`src/rtl/rob_pkg.sv`:
```
// Shared encodings and widths for the wide reorder buffer.
// Defining ROB_DUAL_COMMIT_EN selects two commit lanes instead of one.
package rob_pkg;

  localparam int XLEN = 32;
  localparam int REGW = 5;

`ifdef ROB_DUAL_COMMIT_EN
  localparam int NC = 2;
`else
  localparam int NC = 1;
`endif

  typedef enum logic [1:0] {
    TYPE_ALU = 2'd0,
    TYPE_BR  = 2'd1,
    TYPE_ST  = 2'd2,
    TYPE_LD  = 2'd3
  } rob_type_e;

  function automatic logic writesReg(rob_type_e t);
    return (t == TYPE_ALU) || (t == TYPE_LD);
  endfunction

endpackage

```
`src/rtl/rob_ptr_inc.sv`:
```
// Advances a ROB pointer by 1 or 2, wrapping from DEPTH-1 back to 1 so that
// slot 0 (the "no dependency" alias) is never produced.
module rob_ptr_inc #(
  parameter  int DEPTH = 16,
  localparam int AW    = $clog2(DEPTH)
) (
  input  logic [AW-1:0] ptr_i,
  input  logic [1:0]    step_i,
  output logic [AW-1:0] next_o
);

  logic [AW:0] sum;
  logic [AW:0] wrapped;

  always_comb begin
    sum     = {1'b0, ptr_i} + {{(AW-1){1'b0}}, step_i};
    wrapped = sum;
    if (sum >= (AW+1)'(DEPTH)) begin
      wrapped = sum - (AW+1)'(DEPTH - 1);
    end
    next_o = wrapped[AW-1:0];
  end

endmodule

```
`src/rtl/rob_wide.sv`:
```
// Reorder buffer with multi-port writeback, operand bypass and in-order commit.
// ROB_DUAL_COMMIT_EN adds a second commit lane retiring head+1 alongside head.
module rob_wide
  import rob_pkg::*;
#(
  parameter  int DEPTH  = 16,
  parameter  int NUM_WB = 2,
  localparam int AW     = $clog2(DEPTH)
) (
  input  logic                   clk,
  input  logic                   rst,
  input  logic                   rdy,
  output logic                   full,
  input  logic                   issue_valid,
  input  logic [XLEN-1:0]        issue_pc,
  input  logic [REGW-1:0]        issue_rd,
  input  logic [1:0]             issue_type,
  input  logic                   issue_pred_taken,
  output logic [AW-1:0]          issue_alias,
  input  logic [AW-1:0]          qj,
  input  logic [AW-1:0]          qk,
  output logic                   vj_ok,
  output logic                   vk_ok,
  output logic [XLEN-1:0]        vj,
  output logic [XLEN-1:0]        vk,
  input  logic [NUM_WB-1:0]      wb_valid,
  input  logic [NUM_WB*AW-1:0]   wb_alias,
  input  logic [NUM_WB*XLEN-1:0] wb_data,
  input  logic [NUM_WB-1:0]      wb_taken,
  input  logic [NUM_WB*XLEN-1:0] wb_target,
  output logic [NC-1:0]          cm_valid,
  output logic [NC*REGW-1:0]     cm_rd,
  output logic [NC*AW-1:0]       cm_alias,
  output logic [NC*XLEN-1:0]     cm_data,
  output logic                   st_commit,
  output logic [AW-1:0]          st_alias,
  output logic                   bp_update,
  output logic [XLEN-1:0]        bp_pc,
  output logic                   bp_taken,
  output logic                   rollback,
  output logic [XLEN-1:0]        rollback_pc
);

  localparam logic [AW-1:0] FIRST     = AW'(1);
  localparam logic [AW:0]   MAX_COUNT = (AW+1)'(DEPTH - 1);
  localparam logic [AW:0]   FULL_AT   = (AW+1)'(DEPTH - 2);
  localparam logic [AW:0]   CNT_ONE   = (AW+1)'(1);

  logic [AW-1:0]   head_q, tail_q, headNext, tailNext;
  logic [AW:0]     count_q, count_d;
  logic [DEPTH-1:0] entryValid_q, entryReady_q, entryTaken_q, entryPred_q;
  logic [XLEN-1:0] entryPc_q [DEPTH];
  logic [XLEN-1:0] entryData_q [DEPTH];
  logic [XLEN-1:0] entryTarget_q [DEPTH];
  logic [REGW-1:0] entryRd_q [DEPTH];
  rob_type_e       entryType_q [DEPTH];

  logic [NC-1:0]      cm_valid_q;
  logic [NC*REGW-1:0] cm_rd_q;
  logic [NC*AW-1:0]   cm_alias_q;
  logic [NC*XLEN-1:0] cm_data_q;
  logic               st_commit_q, bp_update_q, bp_taken_q, rollback_q;
  logic [AW-1:0]      st_alias_q;
  logic [XLEN-1:0]    bp_pc_q, rollback_pc_q;

  logic      headReady, retire2, mispredict, issueFire;
  logic [1:0] headStep;
  rob_type_e headType;

  rob_ptr_inc #(.DEPTH(DEPTH)) incTail (.ptr_i(tail_q), .step_i(2'd1), .next_o(tailNext));
  rob_ptr_inc #(.DEPTH(DEPTH)) incHead (.ptr_i(head_q), .step_i(headStep), .next_o(headNext));

`ifdef ROB_DUAL_COMMIT_EN
  logic [AW-1:0] headNext1;
  rob_ptr_inc #(.DEPTH(DEPTH)) incHead1 (.ptr_i(head_q), .step_i(2'd1), .next_o(headNext1));
`endif

  always_comb begin
    headType   = entryType_q[head_q];
    headReady  = entryValid_q[head_q] & entryReady_q[head_q];
    mispredict = headReady && (headType == TYPE_BR) &&
                 (entryTaken_q[head_q] != entryPred_q[head_q]);
`ifdef ROB_DUAL_COMMIT_EN
    retire2 = headReady && writesReg(headType) && (headNext1 != tail_q) &&
              entryValid_q[headNext1] && entryReady_q[headNext1] &&
              writesReg(entryType_q[headNext1]);
`else
    retire2 = 1'b0;
`endif
    headStep  = retire2 ? 2'd2 : 2'd1;
    issueFire = issue_valid && (count_q != MAX_COUNT) && !mispredict;
    count_d   = count_q;
    if (issueFire) count_d = count_d + CNT_ONE;
    if (headReady) count_d = count_d - CNT_ONE;
    if (retire2)   count_d = count_d - CNT_ONE;
  end

  // Operand query: alias 0 never resolves; live writebacks beat stored state.
  always_comb begin
    vj_ok = 1'b0;
    vj    = '0;
    vk_ok = 1'b0;
    vk    = '0;
    if (qj != '0) begin
      vj_ok = entryReady_q[qj];
      vj    = entryData_q[qj];
      for (int p = 0; p < NUM_WB; p++) begin
        if (wb_valid[p] && (wb_alias[p*AW +: AW] == qj)) begin
          vj_ok = 1'b1;
          vj    = wb_data[p*XLEN +: XLEN];
        end
      end
    end
    if (qk != '0) begin
      vk_ok = entryReady_q[qk];
      vk    = entryData_q[qk];
      for (int p = 0; p < NUM_WB; p++) begin
        if (wb_valid[p] && (wb_alias[p*AW +: AW] == qk)) begin
          vk_ok = 1'b1;
          vk    = wb_data[p*XLEN +: XLEN];
        end
      end
    end
  end

  always_ff @(posedge clk) begin
    if (rst) begin
      head_q        <= FIRST;
      tail_q        <= FIRST;
      count_q       <= '0;
      entryValid_q  <= '0;
      entryReady_q  <= '0;
      cm_valid_q    <= '0;
      cm_rd_q       <= '0;
      cm_alias_q    <= '0;
      cm_data_q     <= '0;
      st_commit_q   <= 1'b0;
      st_alias_q    <= '0;
      bp_update_q   <= 1'b0;
      bp_pc_q       <= '0;
      bp_taken_q    <= 1'b0;
      rollback_q    <= 1'b0;
      rollback_pc_q <= '0;
    end else if (!rdy) begin
      cm_valid_q  <= '0;
      st_commit_q <= 1'b0;
      bp_update_q <= 1'b0;
      rollback_q  <= 1'b0;
    end else begin
      cm_valid_q  <= '0;
      st_commit_q <= 1'b0;
      bp_update_q <= 1'b0;
      rollback_q  <= 1'b0;
      if (headReady) begin
        case (headType)
          TYPE_ST: begin
            st_commit_q <= 1'b1;
            st_alias_q  <= head_q;
          end
          TYPE_BR: begin
            bp_update_q <= 1'b1;
            bp_pc_q     <= entryPc_q[head_q];
            bp_taken_q  <= entryTaken_q[head_q];
            if (entryRd_q[head_q] != '0) begin
              cm_valid_q[0]          <= 1'b1;
              cm_rd_q[REGW-1:0]      <= entryRd_q[head_q];
              cm_alias_q[AW-1:0]     <= head_q;
              cm_data_q[XLEN-1:0]    <= entryData_q[head_q];
            end
          end
          default: begin
            cm_valid_q[0]       <= 1'b1;
            cm_rd_q[REGW-1:0]   <= entryRd_q[head_q];
            cm_alias_q[AW-1:0]  <= head_q;
            cm_data_q[XLEN-1:0] <= entryData_q[head_q];
          end
        endcase
      end
      // A mispredicted branch flushes everything younger, including this edge's traffic.
      if (mispredict) begin
        rollback_q    <= 1'b1;
        rollback_pc_q <= entryTaken_q[head_q] ? entryTarget_q[head_q]
                                              : entryPc_q[head_q] + 32'd4;
        entryValid_q  <= '0;
        entryReady_q  <= '0;
        head_q        <= FIRST;
        tail_q        <= FIRST;
        count_q       <= '0;
      end else begin
        for (int p = 0; p < NUM_WB; p++) begin
          if (wb_valid[p] && (wb_alias[p*AW +: AW] != '0) &&
              entryValid_q[wb_alias[p*AW +: AW]]) begin
            entryReady_q[wb_alias[p*AW +: AW]] <= 1'b1;
          end
        end
        if (headReady) begin
          entryValid_q[head_q] <= 1'b0;
          entryReady_q[head_q] <= 1'b0;
          head_q               <= headNext;
        end
`ifdef ROB_DUAL_COMMIT_EN
        if (retire2) begin
          entryValid_q[headNext1]    <= 1'b0;
          entryReady_q[headNext1]    <= 1'b0;
          cm_valid_q[1]              <= 1'b1;
          cm_rd_q[REGW +: REGW]      <= entryRd_q[headNext1];
          cm_alias_q[AW +: AW]       <= headNext1;
          cm_data_q[XLEN +: XLEN]    <= entryData_q[headNext1];
        end
`endif
        if (issueFire) begin
          entryValid_q[tail_q] <= 1'b1;
          entryReady_q[tail_q] <= 1'b0;
          tail_q               <= tailNext;
        end
        count_q <= count_d;
      end
    end
  end

  // Entry payload needs no reset: it is only observed through valid/ready.
  always_ff @(posedge clk) begin
    if (!rst && rdy && !mispredict) begin
      for (int p = 0; p < NUM_WB; p++) begin
        if (wb_valid[p] && (wb_alias[p*AW +: AW] != '0) &&
            entryValid_q[wb_alias[p*AW +: AW]]) begin
          entryData_q[wb_alias[p*AW +: AW]]   <= wb_data[p*XLEN +: XLEN];
          entryTaken_q[wb_alias[p*AW +: AW]]  <= wb_taken[p];
          entryTarget_q[wb_alias[p*AW +: AW]] <= wb_target[p*XLEN +: XLEN];
        end
      end
      if (issueFire) begin
        entryPc_q[tail_q]   <= issue_pc;
        entryRd_q[tail_q]   <= issue_rd;
        entryType_q[tail_q] <= rob_type_e'(issue_type);
        entryPred_q[tail_q] <= issue_pred_taken;
      end
    end
  end

  assign full        = (count_q >= FULL_AT);
  assign issue_alias = tail_q;
  assign cm_valid    = cm_valid_q & {NC{rdy}};
  assign cm_rd       = cm_rd_q;
  assign cm_alias    = cm_alias_q;
  assign cm_data     = cm_data_q;
  assign st_commit   = st_commit_q & rdy;
  assign st_alias    = st_alias_q;
  assign bp_update   = bp_update_q & rdy;
  assign bp_pc       = bp_pc_q;
  assign bp_taken    = bp_taken_q;
  assign rollback    = rollback_q & rdy;
  assign rollback_pc = rollback_pc_q;

endmodule

```
`config.mk`:
```
export PLATFORM = asap7
export DESIGN_NAME = rob_wide
export DESIGN_NICKNAME = d
export VERILOG_FILES = /design/src/rtl/rob_pkg.sv /design/src/rtl/rob_ptr_inc.sv /design/src/rtl/rob_wide.sv
export SDC_FILE = /design/constraint.sdc
export NUM_CORES = 2
export LEC_CHECK = 0
export BUFFER_PORTS_ARGS = -buffer_cell BUFx2_ASAP7_75t_R
export CAP_MARGIN = 10
export CORE_ASPECT_RATIO = 1.25
export CORE_UTILIZATION = 55
export CORNER = TC
export DETAILED_ROUTE_END_ITERATION = 8
export HOLD_SLACK_MARGIN = 15.0
export PLACE_DENSITY_LB_ADDON = 0.08
export SYNTH_ARGS = -nofsm -noshare
export SYNTH_HDL_FRONTEND = slang
export SYNTH_SLANG_ARGS = --single-unit
```
`constraint.sdc`:
```
# times in ps, capacitances in fF
create_clock -name clk -period 800 [get_ports clk]
set_input_delay 0 -clock clk [delete_from_list [all_inputs] [get_ports clk]]
set_output_delay 0 -clock clk [all_outputs]
set_load 3 [all_outputs]
```
`asap7_excerpts/config.mk`:
```
# From asap7/config.mk (excerpt)
# A value set with ?= is a default, which the design's own settings replace.
export DONT_USE_CELLS          = *x1p*_ASAP7* *xp*_ASAP7*
export DONT_USE_CELLS          += SDF* ICG*
export PLACE_DENSITY ?= 0.60
export MIN_ROUTING_LAYER       ?= M2
export MIN_CLK_ROUTING_LAYER   ?= M4
export MAX_ROUTING_LAYER       ?= M7
```
`asap7_excerpts/tech.lef`:
```
# From asap7/lef/asap7_tech_1x_201209.lef (excerpt)
LAYER M1
  TYPE ROUTING ;
  DIRECTION VERTICAL ;
  PITCH 0.036 ;
  WIDTH 0.018 ;
END M1
LAYER M2
  TYPE ROUTING ;
  DIRECTION HORIZONTAL ;
  WIDTH 0.018 ;
  PITCH 0.045 0.036 ;
END M2
LAYER M3
  TYPE ROUTING ;
  DIRECTION VERTICAL ;
  PITCH 0.036 ;
  WIDTH 0.018 ;
END M3
LAYER M4
  TYPE ROUTING ;
  DIRECTION HORIZONTAL ;
  PITCH 0.048 ;
  WIDTH 0.024 ;
END M4
LAYER M5
  TYPE ROUTING ;
  DIRECTION VERTICAL ;
  PITCH 0.048 ;
  WIDTH 0.024 ;
END M5
LAYER M6
  TYPE ROUTING ;
  DIRECTION HORIZONTAL ;
  PITCH 0.064 ;
  WIDTH 0.032 ;
END M6
LAYER M7
  TYPE ROUTING ;
  DIRECTION VERTICAL ;
  PITCH 0.064 ;
  WIDTH 0.032 ;
  TYPE ROUTING ;
  DIRECTION VERTICAL ;
END M7
# From asap7/lef/asap7sc7p5t_28_R_1x_220121a.lef (excerpt)
SITE asap7sc7p5t
  CLASS CORE ;
  SIZE 0.054 BY 0.270 ;
END asap7sc7p5t
```
`asap7_excerpts/setRC.tcl`:
```
# From asap7/setRC.tcl (excerpt)
# Resistance in kohm and capacitance in fF, per um of wire. Final timing uses extracted values instead.
set_layer_rc -layer M2 -resistance 4.62311E-02 -capacitance 1.84542E-01
set_layer_rc -layer M3 -resistance 3.63251E-02 -capacitance 1.53955E-01
set_layer_rc -layer M4 -resistance 2.03083E-02 -capacitance 1.89434E-01
set_layer_rc -layer M5 -resistance 1.93005E-02 -capacitance 1.71593E-01
set_layer_rc -layer M6 -resistance 1.18619E-02 -capacitance 1.76146E-01
set_layer_rc -layer M7 -resistance 1.25311E-02 -capacitance 1.47030E-01
set_wire_rc -signal -resistance 3.23151E-02 -capacitance 1.73323E-01
set_wire_rc -clock -resistance 5.13971E-02 -capacitance 1.44549E-01
```
`asap7_excerpts/cells.lib`:
```
/* Parts of the Liberty data used for synthesis and timing (excerpt, values as in the source). It
   holds, for a selection of cell families, the type with the most instances after synthesis. It
   also covers part of the worst setup path after synthesis. Some of that path's arcs have their
   delay table, with only the index points near the path's slews and loads. The other tables are
   samples, cut to their first index points. Units and nominal conditions, the same in each file,
   are given once. Other cells, attributes and tables are omitted. */
/* asap7/lib/NLDM/asap7sc7p5t_AO_RVT_TT_nldm_211120.lib.gz */
library (asap7sc7p5t_AO_RVT_TT_nldm_211120) {
  delay_model : table_lookup;
  capacitive_load_unit (1,ff);
  leakage_power_unit : "1pW";
  time_unit : "1ps";
  voltage_unit : "1V";
  input_threshold_pct_fall : 50;
  input_threshold_pct_rise : 50;
  nom_temperature : 25;
  nom_voltage : 0.7;
  output_threshold_pct_fall : 50;
  output_threshold_pct_rise : 50;
  slew_lower_threshold_pct_fall : 10;
  slew_lower_threshold_pct_rise : 10;
  slew_upper_threshold_pct_fall : 90;
  slew_upper_threshold_pct_rise : 90;
  operating_conditions (PVT_0P7V_25C) {
    process : 1;
    temperature : 25;
    voltage : 0.7;
  }
  cell (AO21x1_ASAP7_75t_R) {
    area : 0.08748;
    leakage_power () {
      value : 121.333;
    }
    pin (Y) {
      direction : output;
      function : "(A1 * A2) + (B)";
    }
    pin (A1) {
      direction : input;
      capacitance : 0.556025;
    }
    pin (A2) {
      direction : input;
      capacitance : 0.57002;
    }
    pin (B) {
      direction : input;
      capacitance : 0.570737;
    }
  }
}
/* asap7/lib/NLDM/asap7sc7p5t_INVBUF_RVT_TT_nldm_220122.lib.gz */
library (asap7sc7p5t_INVBUF_RVT_TT_nldm_211120) {
  lu_table_template (delay_template_7x7_x1) {
    variable_1 : input_net_transition;
    variable_2 : total_output_net_capacitance;
  }
  cell (BUFx6f_ASAP7_75t_R) {
    area : 0.1458;
    pin (Y) {
      direction : output;
      function : "A";
      timing () {
        related_pin : "A";
        timing_sense : positive_unate;
        timing_type : combinational;
        cell_fall (delay_template_7x7_x1) {
          index_1 ("10, 20");
          index_2 ("5.76, 11.52");
          values ( \
            "19.9362, 23.7036", \
            "23.4789, 27.2467" \
          );
        }
      }
    }
    pin (A) {
      direction : input;
      capacitance : 1.20287;
    }
  }
}
/* asap7/lib/NLDM/asap7sc7p5t_OA_RVT_TT_nldm_211120.lib.gz */
library (asap7sc7p5t_OA_RVT_TT_nldm_211120) {
  lu_table_template (delay_template_7x7_x1) {
    variable_1 : input_net_transition;
    variable_2 : total_output_net_capacitance;
  }
  cell (OA211x2_ASAP7_75t_R) {
    area : 0.11664;
    pin (Y) {
      direction : output;
      function : "(A1 * B * C) + (A2 * B * C)";
      timing () {
        related_pin : "A2";
        timing_sense : positive_unate;
        timing_type : combinational;
        cell_fall (delay_template_7x7_x1) {
          index_1 ("5, 10, 20");
          index_2 ("1.44, 2.88, 5.76");
          values ( \
            "31.5578, 35.5282, 41.8861", \
            "32.887, 36.8456, 43.1907", \
            "35.7935, 39.7477, 46.1009" \
          );
        }
      }
    }
    pin (A1) {
      direction : input;
      capacitance : 0.488092;
    }
    pin (A2) {
      direction : input;
      capacitance : 0.516908;
    }
    pin (B) {
      direction : input;
      capacitance : 0.393812;
    }
    pin (C) {
      direction : input;
      capacitance : 0.404454;
    }
  }
}
/* asap7/lib/NLDM/asap7sc7p5t_SEQ_RVT_TT_nldm_220123.lib */
library (asap7sc7p5t_SEQ_RVT_TT_nldm_220123) {
  lu_table_template (delay_template_7x7) {
    variable_1 : input_net_transition;
    variable_2 : total_output_net_capacitance;
  }
  power_lut_template (passive_power_template_7x1) {
    variable_1 : input_transition_time;
  }
  cell (DFFHQNx1_ASAP7_75t_R) {
    area : 0.2916;
    leakage_power () {
      value : 229.737;
    }
    pin (QN) {
      direction : output;
      function : "IQN";
      timing () {
        related_pin : "CLK";
        timing_sense : non_unate;
        timing_type : rising_edge;
        cell_fall (delay_template_7x7) {
          index_1 ("5, 10");
          index_2 ("1.44, 2.88, 5.76");
          values ( \
            "50.6291, 58.9449, 71.3712", \
            "52.3665, 60.6831, 73.1098" \
          );
        }
      }
    }
    pin (CLK) {
      direction : input;
      capacitance : 0.474736;
      internal_power () {
        when : "(!D * !QN)";
        fall_power (passive_power_template_7x1) {
          index_1 ("5, 10, 20");
          values ( \
            "0.573837, 0.570405, 0.564506" \
          );
        }
      }
    }
    pin (D) {
      direction : input;
      capacitance : 0.558822;
    }
    ff (IQN,IQNN) {
      clocked_on : "CLK";
      next_state : "!D";
    }
  }
}
/* asap7/lib/NLDM/asap7sc7p5t_SIMPLE_RVT_TT_nldm_211120.lib.gz */
library (asap7sc7p5t_SIMPLE_RVT_TT_nldm_211120) {
  lu_table_template (delay_template_7x7_x1) {
    variable_1 : input_net_transition;
    variable_2 : total_output_net_capacitance;
  }
  cell (AND3x1_ASAP7_75t_R) {
    area : 0.08748;
    pin (Y) {
      direction : output;
      function : "(A * B * C)";
      timing () {
        related_pin : "B";
        timing_sense : positive_unate;
        timing_type : combinational;
        cell_fall (delay_template_7x7_x1) {
          index_1 ("10, 20");
          index_2 ("0.72, 1.44");
          values ( \
            "16.3601, 19.0343", \
            "19.7583, 22.4385" \
          );
        }
      }
    }
    pin (A) {
      direction : input;
      capacitance : 0.589755;
    }
    pin (B) {
      direction : input;
      capacitance : 0.553015;
    }
    pin (C) {
      direction : input;
      capacitance : 0.55229;
    }
  }
  cell (NAND2x1_ASAP7_75t_R) {
    area : 0.08748;
    leakage_power () {
      value : 91.2355;
    }
    pin (Y) {
      direction : output;
      function : "(!A) + (!B)";
    }
    pin (A) {
      direction : input;
      capacitance : 0.990183;
    }
    pin (B) {
      direction : input;
      capacitance : 0.990331;
    }
  }
  cell (OR5x1_ASAP7_75t_R) {
    area : 0.11664;
    pin (Y) {
      direction : output;
      function : "(A) + (B) + (C) + (D) + (E)";
      timing () {
        related_pin : "C";
        timing_sense : positive_unate;
        timing_type : combinational;
        cell_fall (delay_template_7x7_x1) {
          index_1 ("5, 10, 20");
          index_2 ("0.72, 1.44");
          values ( \
            "43.0348, 47.5751", \
            "44.1317, 48.6544", \
            "46.1618, 50.6988" \
          );
        }
      }
    }
    pin (A) {
      direction : input;
      capacitance : 0.516661;
    }
    pin (B) {
      direction : input;
      capacitance : 0.469667;
    }
    pin (C) {
      direction : input;
      capacitance : 0.468006;
    }
    pin (D) {
      direction : input;
      capacitance : 0.468636;
    }
    pin (E) {
      direction : input;
      capacitance : 0.505944;
    }
  }
}
```
# --- Cells and area after synthesis, for the excerpt's cell types ---
synth_cell_usage:
  columns: ["cell_type", "count", "area_um2"]
  rows:
  - ["DFFHQNx1", 1778, 518.465]
  - ["NAND2x1", 1647, 144.080]
  - ["AO21x1", 1483, 129.733]
  - ["OA211x2", 1170, 136.469]
  - ["AND3x1", 651, 56.949]
  - ["BUFx6f", 67, 9.769]
  - ["OR5x1", 9, 1.050]
  - ["types not in the excerpt (39)", 6524, 597.751]
  - ["all cells", 13329, 1594.265]

# --- Worst setup path after synthesis, arc by arc ---
# Ideal clock, no wire load.
synth_launch:
  path_type: "register to register"
  launch_clock_arrival_ps: 0.0
synth_path_arcs:
  columns: ["cell_type", "pins", "edges", "input_slew_ps", "fanout", "output_load_fF", "arc_delay_ps"]
  rows:
  - ["DFFHQNx1", "CLK->QN", "rise->fall", 0.0, 6, 4.78, 65.4]
  - ["BUFx4f", "A->Y", "fall->fall", 46.9, 10, 8.00, 35.9]
  - ["BUFx6f", "A->Y", "fall->fall", 19.1, 10, 7.42, 24.2]
  - ["BUFx4f", "A->Y", "fall->fall", 13.2, 10, 7.78, 25.3]
  - ["BUFx3", "A->Y", "fall->fall", 17.7, 10, 5.17, 26.4]
  - ["OA211x2", "A2->Y", "fall->fall", 16.3, 1, 0.55, 32.3]
  - ["OR3x1", "C->Y", "fall->fall", 12.5, 2, 1.35, 32.8]
  - ["AOI221x1", "A1->Y", "fall->rise", 16.6, 2, 1.84, 23.5]
  - ["AOI221x1", "C->Y", "rise->fall", 35.0, 4, 2.81, 31.2]
  - ["AND3x2", "B->Y", "fall->fall", 49.2, 7, 4.27, 36.1]
  - ["AND3x1", "B->Y", "fall->fall", 19.0, 1, 0.63, 19.1]
  - ["BUFx3", "A->Y", "fall->fall", 7.8, 8, 6.15, 24.0]
  - ["OR5x1", "C->Y", "fall->fall", 18.3, 1, 1.29, 49.4]
  - ["NAND3x1", "A->Y", "fall->rise", 20.5, 1, 0.56, 14.1]
synth_path_end:
  arrival_ps: 439.6
  required_ps: 778.6
  slack_ps: 339.0

==> metrics <==
post-synthesis compound-gate area fraction 0.3358; DRC viols 0; GR Overflow Total 0; Arr. time, crit path 874 ps; Int Power 5.797 mW; Avg Cell Area, Syn 0.1196 um2; switch share 0.2726; Reg2Reg Depth 14; Yosys reg bits 1,778; TritonCTS clock tree built; CTS Buf Count 97; largest family of logic cells by synthesized area compound AO/OA/AOI/OAI gates; core footprint a little under 3000 um2; global-route wire length before repair 79.24 mm; worst hold path depth 8; Via density roughly 9.6; IO buf count ~380; synth unique cells 46; simple-gate share of the synthesized area 0.2382; final slew viol count 2; max-cap violation count 0; Die Footprint 3119 um2; Routed Antenna Nets 0; status complete, but fails checks; vias post-DR 141,955; Hold Crit Endpoint entryTarget_q[4][2]; total number of yosys warnings 4; WL/cell just under 4 um; die height ~62 um; DP Wirelength ~33 mm; Rel. slew slack -0.001636; largest cells by area after synthesis DFFHQNx1, NAND2x1, OA211x2, AO21x1, OA21x2; Max stage delay on crit path ~110 ps; DRT iter0 DRCs between 4,000 and 5,000; total power per unit cell area 4615 nW/um2; share of layout cells above drive strength 1 0.3846; Critical Path RT approximately 900 ps; Comb pwr share 0.238; CP Buf/Inv Count 6; gr usage total 0.2109; Switching Power roughly 2.2 mW; crit path capture type flop; Root Buffer BUFx16f; syn nets around 14,000; post-synth top area share 0.3252; CTS H-tree depth 3; synthesis-to-layout area growth 8.368%; Crit Path Category flop to flop; most common cell after layout, fill and taps aside BUFx2; Final min period a little under 800 ps; Worst Skew approximately 22 ps; worst hold path class input pin to flop; largest area contributor in the netlist DFFHQNx1; RSZ-0062 raised after global routing false; largest net degree at the start of global routing 151; Worst-path clk slew roughly 23 ps; WL final between 50 and 60 mm; Reg-to-Reg End entryData_q[2][6]; Critical-path top delay cell DFFHQNx3; CP startpoint kind flop; Final setup viols 0; Reg power frac 0.439; actual slew at the worst max-slew pin roughly 320 ps; fmax ~1300 MHz; most frequent cells in the layout BUFx2, DFFHQNx1, NAND2x1, AO21x1, OA211x2; die width 50.16 um; Clock Sinks ~1,800; Post-Syn Instances roughly 13,000; # Post-CTS Setup Buffers 0; # IOs approximately 380; Seq/Total Area, Yosys 0.3252; RePlAce Congestion 0.6300; Tcrit/Tclk final 0.9740; antenna cells 0; CP cell instances INVx4 -> AND2x2 -> AOI22x1 -> AND3x1 -> OR3x1 -> OA31x2 -> BUFx6f -> BUFx6f -> AND3x1 -> BUFx2 -> AOI21x1 -> BUFx2 -> OAI21x1 -> BUFx2; crit-path max FO between 70 and 80; final hold violations 0; CP most frequent cell BUFx2; Worst VDD drop 3.062 mV; Longest Clk Path Bufs 3; hold path startpoint wb_target[2]; share of total power in the clock network 0.323; Starting Density 0.5528; Final nets 14,390; main flop type after synthesis DFFHQNx1; number of global-route vias before repair about 120k; Rows between 200 and 250; leakage between 1500 and 2000 nW; Pre-antenna DRT Iters 5; post-synthesis adder-cell area fraction 0; ys async rst share 0; Post-Route Setup TNS 0 ps; r2r setup slk 21 ps; failing checks max-slew violations; post-synthesis xor/xnor area fraction 0.002725; delay-heaviest family, CP buffers and inverters; later-pin clock latency in the skew report around 120 ps; fin util 0.5991; Synth Cell Area around 1600 um2
-- registers in the layout, indices dropped and copies added (netlist names), 5 cells and up, named ones only --
| signal | cells |
|---|---|
| bp_pc | 32 |
| cm_data | 32 |
| entryPc_q | 512 |
| rollback_pc | 32 |
| entryTaken_q | 15 |
| entryTarget_q | 480 |
| entryPred_q | 16 |
| entryData_q | 480 |
| entryValid_q | 16 |
| cm_rd | 5 |
| entryReady_q | 16 |
| count_q | 5 |
| entryRd_q | 80 |
| entryType_q | 32 |
-- per-layer routing --
metal	GRT usage	wire, um	share of wire
M7	0.003501	112	0.0019
M6	0.0004962	61	0.0011
M5	0.07537	3466	0.060
M4	0.06575	8842	0.15
M3	0.4504	28560	0.49
M2	0.4324	16780	0.29
-- cell usage after synthesis, types with 40 or more instances --
cell type and n:
AND3x1 651, OA33x2 66, BUFx4f 75, OA211x2 1170, OAI21x1 238, OA22x2 452
NAND2x1 1647, OR3x1 811, AOI21x1 215, OR2x2 73, DFFHQNx1 1778, INVx1 896
BUFx3 148, AND2x2 313, AO21x1 1483, AND4x1 40, BUFx2 1171, OA21x2 923
OAI22x1 87, BUFx6f 67, NOR2x1 699, AO32x1 59, AO221x1 119
-- final cells by class --
class | count | area [um2]
Fill cell | 15487 | 1156
Multi-Input combinational cell | 9191 | 919.4
Sequential cell | 1778 | 518.6
Timing Repair Buffer | 2232 | 175.8
Clock buffer | 143 | 53.45
Inverter | 898 | 39.64
Tap cell | 556 | 16.21
Clock inverter | 39 | 4.505
-- timing repair --
item / 4_1_cts / 5_1_grt
resized for setup: 0 / 0
hold buffers: 1548 / 0
endpoints found under the hold margin: 1703 / 0
-- power groups by stage --
stage	logic [mW]	registers [mW]	clock network [mW]
floorplan	1.46	3.56	0
global placement	1.66	3.59	0
detailed placement	1.67	3.59	0
global route	1.96	3.52	2.62
CTS	1.86	3.50	2.55
finish	1.90	3.50	2.57
-- logic make-up after synthesis --
logic type,count (synthesis)
flops,1778
simple gates,4293
buf+inv,2360
compound gates,4871
xor+xnor,27
-- tightest hold or removal path, stage by stage --
cell and delay, ps:
BUFx2 16, BUFx2 19, BUFx2 19, BUFx2 18
BUFx2 18, BUFx2 33, AO21x1 28, OA21x2 22
-- through the flow --
stage | worst slack [ps] | cell area (um2) | hold WS, ps | cells | power (mW)
floorplan | 339.0 | 1594 | 7.510 | 13329 | 5.015
global placement | 110.4 | 1556 | 48.34 | 13105 | 5.247
detailed placement | 103.8 | 1556 | 49.51 | 13105 | 5.265
CTS | 70.40 | 1727 | 15.02 | 14835 | 7.918
global route | 17.91 | 1728 | 21.86 | 14837 | 8.098
finish | 20.83 | 1728 | 32.40 | 14837 | 7.972
-- worst max-delay path by stage --
| stage | from | endpoint | slack, ps | depth (start not counted) |
|---|---|---|---|---|
| 3_3_place_gp | flop | entryData_q[14][28] | 110 | 11 |
| 3_5_place_dp | flop | entryData_q[14][27] | 104 | 11 |
| 2_1_floorplan | flop | rollback_pc[27] | 339 | 13 |
| 5_1_grt | flop | entryData_q[2][6] | 18 | 14 |
| 6_report | flop | entryData_q[2][6] | 21 | 14 |
| 4_1_cts | flop | entryTarget_q[12][11] | 70 | 15 |
(Power assumes the default switching activity.)
